<file path="src/rtl/fetch_unit.sv">
`default_nettype none
// ============================================================================
// Module   : fetch_unit
// Purpose  : Front-end fetch stage. Issues 2-instruction packet requests to
//            the ICache and queues responses for the instruction buffer.
// Revision : 1.0  initial release
// ============================================================================
module fetch_unit #(
  parameter int                       CPU_ADDR_BITS   = 32,
  parameter int                       CPU_INST_BITS   = 32,
  parameter logic [CPU_ADDR_BITS-1:0] RESET_PC        = 32'h0000_2000,
  parameter int                       MAX_OUTSTANDING = 2
) (
  input  logic                       clk,
  input  logic                       rst_n,
  input  logic                       flush,
  input  logic [CPU_ADDR_BITS-1:0]   redirect_pc,
  output logic                       icache_req_val,
  output logic [CPU_ADDR_BITS-1:0]   icache_req_addr,
  input  logic                       icache_req_rdy,
  input  logic                       icache_resp_val,
  input  logic [2*CPU_INST_BITS-1:0] icache_resp_data,
  output logic [CPU_ADDR_BITS-1:0]   pc,
  output logic [2*CPU_INST_BITS-1:0] icache_dout,
  output logic                       icache_dout_val,
  input  logic                       inst_buffer_rdy
);

  localparam int c_ptr_w = $clog2(MAX_OUTSTANDING);
  localparam int c_cnt_w = c_ptr_w + 1;
  localparam int c_tot_w = c_cnt_w + 2;
  localparam int c_pkt_w = 2 * CPU_INST_BITS;
  localparam logic [CPU_INST_BITS-1:0] c_nop      = CPU_INST_BITS'(32'h0000_0013);
  localparam logic [c_tot_w-1:0]       c_max_tot  = c_tot_w'(MAX_OUTSTANDING);
  localparam logic [c_cnt_w-1:0]       c_max_cnt  = c_cnt_w'(MAX_OUTSTANDING);
  localparam logic [CPU_ADDR_BITS-1:0] c_pkt_step = CPU_ADDR_BITS'(8);

  logic [CPU_ADDR_BITS-1:0] r_fetch_pc;
  logic [CPU_ADDR_BITS-1:0] r_resp_pc;
  logic                     r_skip_slot0;
  logic [c_cnt_w-1:0]       r_in_flight;
  logic [c_cnt_w-1:0]       r_drop_cnt;
  logic [c_cnt_w-1:0]       r_count;
  logic [c_ptr_w-1:0]       r_wr_ptr;
  logic [c_ptr_w-1:0]       r_rd_ptr;
  logic [CPU_ADDR_BITS-1:0] r_fifo_pc   [MAX_OUTSTANDING];
  logic [c_pkt_w-1:0]       r_fifo_data [MAX_OUTSTANDING];

  logic [c_tot_w-1:0]       w_total;
  logic                     w_req_val;
  logic                     w_fire;
  logic                     w_resp_drop;
  logic                     w_resp_push;
  logic                     w_pop;
  logic [CPU_ADDR_BITS-1:0] w_redirect_aligned;
  logic [c_pkt_w-1:0]       w_push_data;
  logic                     w_unused;

  // Every credit is held by an in-flight request, a pending drop or a FIFO slot,
  // so the FIFO can never overflow.
  assign w_total     = c_tot_w'(r_in_flight) + c_tot_w'(r_drop_cnt) + c_tot_w'(r_count);
  assign w_req_val   = rst_n && (w_total < c_max_tot);
  assign w_fire      = w_req_val && icache_req_rdy;
  assign w_resp_drop = icache_resp_val && (r_drop_cnt != '0);
  assign w_resp_push = icache_resp_val && (r_drop_cnt == '0);
  assign w_pop       = (r_count != '0) && inst_buffer_rdy;

  assign w_redirect_aligned = {redirect_pc[CPU_ADDR_BITS-1:3], 3'b000};
  assign w_push_data = {icache_resp_data[c_pkt_w-1:CPU_INST_BITS],
                        r_skip_slot0 ? c_nop : icache_resp_data[CPU_INST_BITS-1:0]};
  assign w_unused    = ^redirect_pc[1:0];

  always_ff @(posedge clk or negedge rst_n) begin
    if (!rst_n) begin
      r_fetch_pc   <= {RESET_PC[CPU_ADDR_BITS-1:3], 3'b000};
      r_resp_pc    <= {RESET_PC[CPU_ADDR_BITS-1:3], 3'b000};
      r_skip_slot0 <= RESET_PC[2];
      r_in_flight  <= '0;
      r_drop_cnt   <= '0;
      r_count      <= '0;
      r_wr_ptr     <= '0;
      r_rd_ptr     <= '0;
    end else if (flush) begin
      // A request firing now still targets the old stream, so it joins the drops.
      r_fetch_pc   <= w_redirect_aligned;
      r_resp_pc    <= w_redirect_aligned;
      r_skip_slot0 <= redirect_pc[2];
      r_drop_cnt   <= r_drop_cnt + r_in_flight + c_cnt_w'(w_fire)
                      - c_cnt_w'(icache_resp_val);
      r_in_flight  <= '0;
      r_count      <= '0;
      r_wr_ptr     <= '0;
      r_rd_ptr     <= '0;
    end else begin
      if (w_fire) begin
        r_fetch_pc <= r_fetch_pc + c_pkt_step;
      end
      r_in_flight <= r_in_flight + c_cnt_w'(w_fire) - c_cnt_w'(w_resp_push);
      if (w_resp_drop) begin
        r_drop_cnt <= r_drop_cnt - c_cnt_w'(1);
      end
      if (w_resp_push) begin
        r_resp_pc    <= r_resp_pc + c_pkt_step;
        r_skip_slot0 <= 1'b0;
        r_wr_ptr     <= r_wr_ptr + c_ptr_w'(1);
      end
      if (w_pop) begin
        r_rd_ptr <= r_rd_ptr + c_ptr_w'(1);
      end
      r_count <= r_count + c_cnt_w'(w_resp_push) - c_cnt_w'(w_pop);
    end
  end

  always_ff @(posedge clk) begin
    if (w_resp_push && !flush) begin
      r_fifo_pc[r_wr_ptr]   <= r_resp_pc;
      r_fifo_data[r_wr_ptr] <= w_push_data;
    end
  end

  assign icache_req_val  = w_req_val;
  assign icache_req_addr = r_fetch_pc;
  assign icache_dout_val = (r_count != '0);
  assign pc              = r_fifo_pc[r_rd_ptr];
  assign icache_dout     = r_fifo_data[r_rd_ptr];

  a_fifo_no_overflow: assert property (@(posedge clk) disable iff (!rst_n)
    !(icache_resp_val && (r_drop_cnt == '0) && (r_count == c_max_cnt)));

  a_no_underflow: assert property (@(posedge clk) disable iff (!rst_n)
    !(icache_resp_val && (r_drop_cnt == '0) && (r_in_flight == '0)));

endmodule
`default_nettype wire

</file>
<file path="config.mk">
export PLATFORM = ihp-sg13g2
export DESIGN_NAME = fetch_unit
export DESIGN_NICKNAME = d
export VERILOG_FILES = /design/src/rtl/fetch_unit.sv
export SDC_FILE = /design/constraint.sdc
export NUM_CORES = 1
export LEC_CHECK = 0
export BUFFER_PORTS_ARGS = -buffer_cell sg13g2_buf_2
export CAP_MARGIN = 10
export CELL_PAD_IN_SITES_DETAIL_PLACEMENT = 1
export CELL_PAD_IN_SITES_GLOBAL_PLACEMENT = 1
export CORE_ASPECT_RATIO = 0.75
export CORE_MARGIN = 22
export CORE_UTILIZATION = 30
export CTS_CLUSTER_DIAMETER = 30
export DETAILED_ROUTE_END_ITERATION = 10
export PLACE_DENSITY_LB_ADDON = 0.05
export SYNTH_ARGS = -nofsm -noshare
export SYNTH_HDL_FRONTEND = slang
export SYNTH_SLANG_ARGS = --single-unit
</file>
<file path="constraint.sdc">
create_clock -name clk -period 2.3 [get_ports clk]
set_input_delay 0.115 -clock clk [delete_from_list [all_inputs] [get_ports clk]]
set_output_delay 0.115 -clock clk [all_outputs]
set_load 0.005 [all_outputs]
</file>
==> results.md <==
* Outcome: complete, but fails checks
* Violated checks: fanout limit
* I/O pins at 232
* Crit share post-route at 0.736
* Detailed Place HPWL at 40.8 mm
* GRT Util Overall at 0.0685
* Num rows at 63
* Post-Route WL at 53.8 mm
* Post-synth top flop: dfrbpq_1
* Max-fanout violation count at 1
* Slowest CP cell: dfrbpq_1
* Critical path type: reg -> reg
* Tap cells at 0
* Final Cell Area at 33200 um2
* Core footprint at 76100 um2
* Clock latency on the worst-skew pair at 330 ps
* Synthesized area per cell at 20.8 um2
* ANT nets after route at 0
* Layout Area Growth over Synthesis at 44.3%
* Critical path buffers and inverters at 4
* DP Area at approximately 26000 um2
* Delay-heaviest family, CP: buffers and inverters
* Nets at ~1.8k
* Vias/cell at about 5.3
* CTS tree: built
* CTS Hold Bufs at 94
* Clk root buf: buf_16
* Combinational family with the most area after synthesis: multiplexers
* CTS clk-pin slew, worst paths at 20 ps
* Remaining Overflow, GRT at 0
* Most common cell on crit path: buf_1
* Post-layout minimum cycle time at 1690 ps
* Ranking of synthesized cells by area: dfrbpq_1 54%, mux2_1 19%, o21ai_1 3.5%
* WP data arrival at ~1900 ps
* Fin. Hold Viols at 0
* Synth cell types at 38
* WL/cell at 29.9 um
* Chip width at between 300 and 400 um
* DIE AREA at 103000 um2
* Synth Warn # at 1
* Mapped Cells at roughly 1.1k
* Total CTS buffers at about 100
* Max VDD drop at 9340 uV
* RSZ-0062 raised after global routing: no
* Worst-margin pin slew at between 500 and 600 ps
* First-pass GRT wire length at 80.7 mm
* RR Startpoint: r_drop_cnt[0]
* Critical Path Source: r_drop_cnt[0]
* Deepest clock path buffer count at 3
* PD cells at 661 nW/um2
* Worst Setup End Kind: flip-flop
* # DRC at 0
* H-tree lvl count at 4
* PortBufs at 223
* Max stage delay on crit path at 250 ps
* Worst hold slack at ~57 ps
* Initial antenna violation count at 0
* Share of post-route cells with drive strength above 1 at 0.227
* First DRT Iteration DRCs at 312
* Clk sinks at 253
* Post-CTS Setup Bufs at 0
* Post-synthesis xor/xnor area fraction at 0.0277
* DR pass1 iterations at 4
* Vias in the first global route at roughly 11k
* Gpl congestion at roughly 0.50
* R2r endpoint: r_fifo_data[1][10]
* Initial Util at 0.302
* Area fraction in compound gates after synthesis at 0.0545
* Post-synthesis sequential area ratio at 0.538
* Final Skew at 10.9 ps
* CTS resizes at 0
* Static leakage at 2850 nW
* Slew Limit Fails at 0
* Post-synthesis mux area share at 0.187
* Via count at 9589
* Worst EP required at between 2000 and 3000 ps
* Rel. slew slack at 0.797
* Hold Path Class: in -> async
* Setup TNS Final at 0 ps
* Max-cap check violation count at 0
* Fmax at 0.591 GHz
* R2R Setup Slk at 610 ps
* Total power after layout at 0.0220 W
* Mapped Area at 23000 um2
* Largest net degree at the start of global routing at 17
* Path depth of the worst reg2reg path at 9
* Fraction of the mapped netlist area in simple logic gates at 0.136
* Critical path fanouts, max at 8
* Number of synthesized register bits at 253
* Die Y at 284 um
* Crit start category: flip-flop
* Synth area leader: dfrbpq_1
* # diodes at 0
* Crit path cell chain: nand2b_2, nor2_2, nand3_1, buf_2, buf_1, buf_1, buf_1, nand2_1, o21ai_1
* Post-synth top area share at 0.538
* Final setup fails at 0
==> layer usage <==
metal | global-route usage | up-vias | wire, um
Metal5 | 0 | - | 0
Metal4 | 0 | 0 | 131
Metal3 | 0.111 | 24 | 23100
Metal2 | 0.169 | 4375 | 30600
Metal1 | - | 5190 | -
==> cell families (layout without fill, tap and decap cells) <==
logic type      count (synthesis)  after routing
xor+xnor                       44             44
flops                         253            253
buf+inv                       121            625
mux                           237            237
compound gates                129            129
simple gates                  320            320
other cells                     2            192
==> state kept, by name, indices dropped and copies added (netlist names) <==
signal / flops
r_resp_pc: 29
icache_req_addr: 29
r_fifo_data: 128
r_drop_cnt: 2
r_fifo_pc: 58
r_rd_ptr: 1
r_wr_ptr: 1
r_in_flight: 2
r_skip_slot0: 1
r_count: 2
==> cells in the mapped netlist, types with 11 or more instances <==
| cell type | number |
|---|---|
| xor2_1 | 24 |
| nor4_2 | 13 |
| or2_1 | 12 |
| nand2_1 | 96 |
| dfrbpq_1 | 253 |
| and4_1 | 19 |
| nand3_1 | 23 |
| a21oi_1 | 24 |
| nor3_1 | 21 |
| mux2_1 | 237 |
| inv_1 | 20 |
| xnor2_1 | 20 |
| buf_4 | 14 |
| nor2_1 | 23 |
| buf_2 | 25 |
| nand2b_1 | 40 |
| buf_1 | 47 |
| nor4_1 | 12 |
| buf_8 | 12 |
| o21ai_1 | 88 |
| nor2b_1 | 11 |
==> worst register-to-register path, stage delays in order, from the launching register on <==
cell and delay (ps):
dfrbpq_1 250, nand2b_2 180, nor2_2 170, nand3_1 150
buf_2 180, buf_1 200, buf_1 140, buf_1 150
nand2_1 80, o21ai_1 60
==> layout by cell type (no fill, tap or decap), types with 4 or more instances in the layout <==
cell type / netlist / routed
dfrbpq_1: 253 / 253
mux2_1: 237 / 237
buf_2: 25 / 228
tiehi: 1 / 186
buf_16: 3 / 113
buf_1: 47 / 109
nand2_1: 96 / 96
dlygate4sd3_1: 0 / 95
o21ai_1: 88 / 88
inv_1: 20 / 47
nand2b_1: 40 / 40
inv_2: 0 / 27
a21oi_1: 24 / 24
xor2_1: 24 / 24
nor2_1: 23 / 23
nand3_1: 23 / 23
nor3_1: 21 / 21
xnor2_1: 20 / 20
and4_1: 19 / 19
nor4_2: 13 / 13
or2_1: 12 / 12
nor4_1: 12 / 12
nor2b_1: 11 / 11
and3_1: 10 / 10
nand4_1: 9 / 9
and2_1: 9 / 9
a221oi_1: 8 / 8
nor3_2: 6 / 6
nand2_2: 6 / 6
tielo: 1 / 6
buf_8: 12 / 6
a21o_1: 5 / 5
a21oi_2: 4 / 4
==> final cells by class <==
type / count / area, um2
timing repair buffer: 433 / 4430
clock inverter: 54 / 343
clock buffer: 118 / 5240
inverter: 20 / 109
multi-input combinational: 730 / 9310
fill: 4903 / 42900
tie: 192 / 1390
sequential: 253 / 12400
==> stage by stage <==
stage               instances  utilization  setup WS (ps)
detailed placement       1533        0.343            562
global route             1800        0.437            382
CTS                      1799        0.436            524
floorplan                1296            -           1030
global placement         1533        0.343            589
finish                   1800        0.437            607
==> worst max path at each step <==
stage	end	slack, ps	cells after the start
floorplan	icache_req_addr[29]	1030	9
global placement	icache_req_addr[20]	590	8
detailed placement	icache_req_addr[20]	560	8
CTS	icache_dout[28]	520	4
global route	r_fifo_data[1][10]	380	9
finish	r_fifo_data[1][10]	610	9
==> power by group <==
group | switching (W) | internal [W]
Clock | 0.00237 | 0.00734
Combinational | 0.00146 | 0.00199
Sequential | 0.000614 | 0.00820
Note: power is estimated with default switching activity, not from simulation.
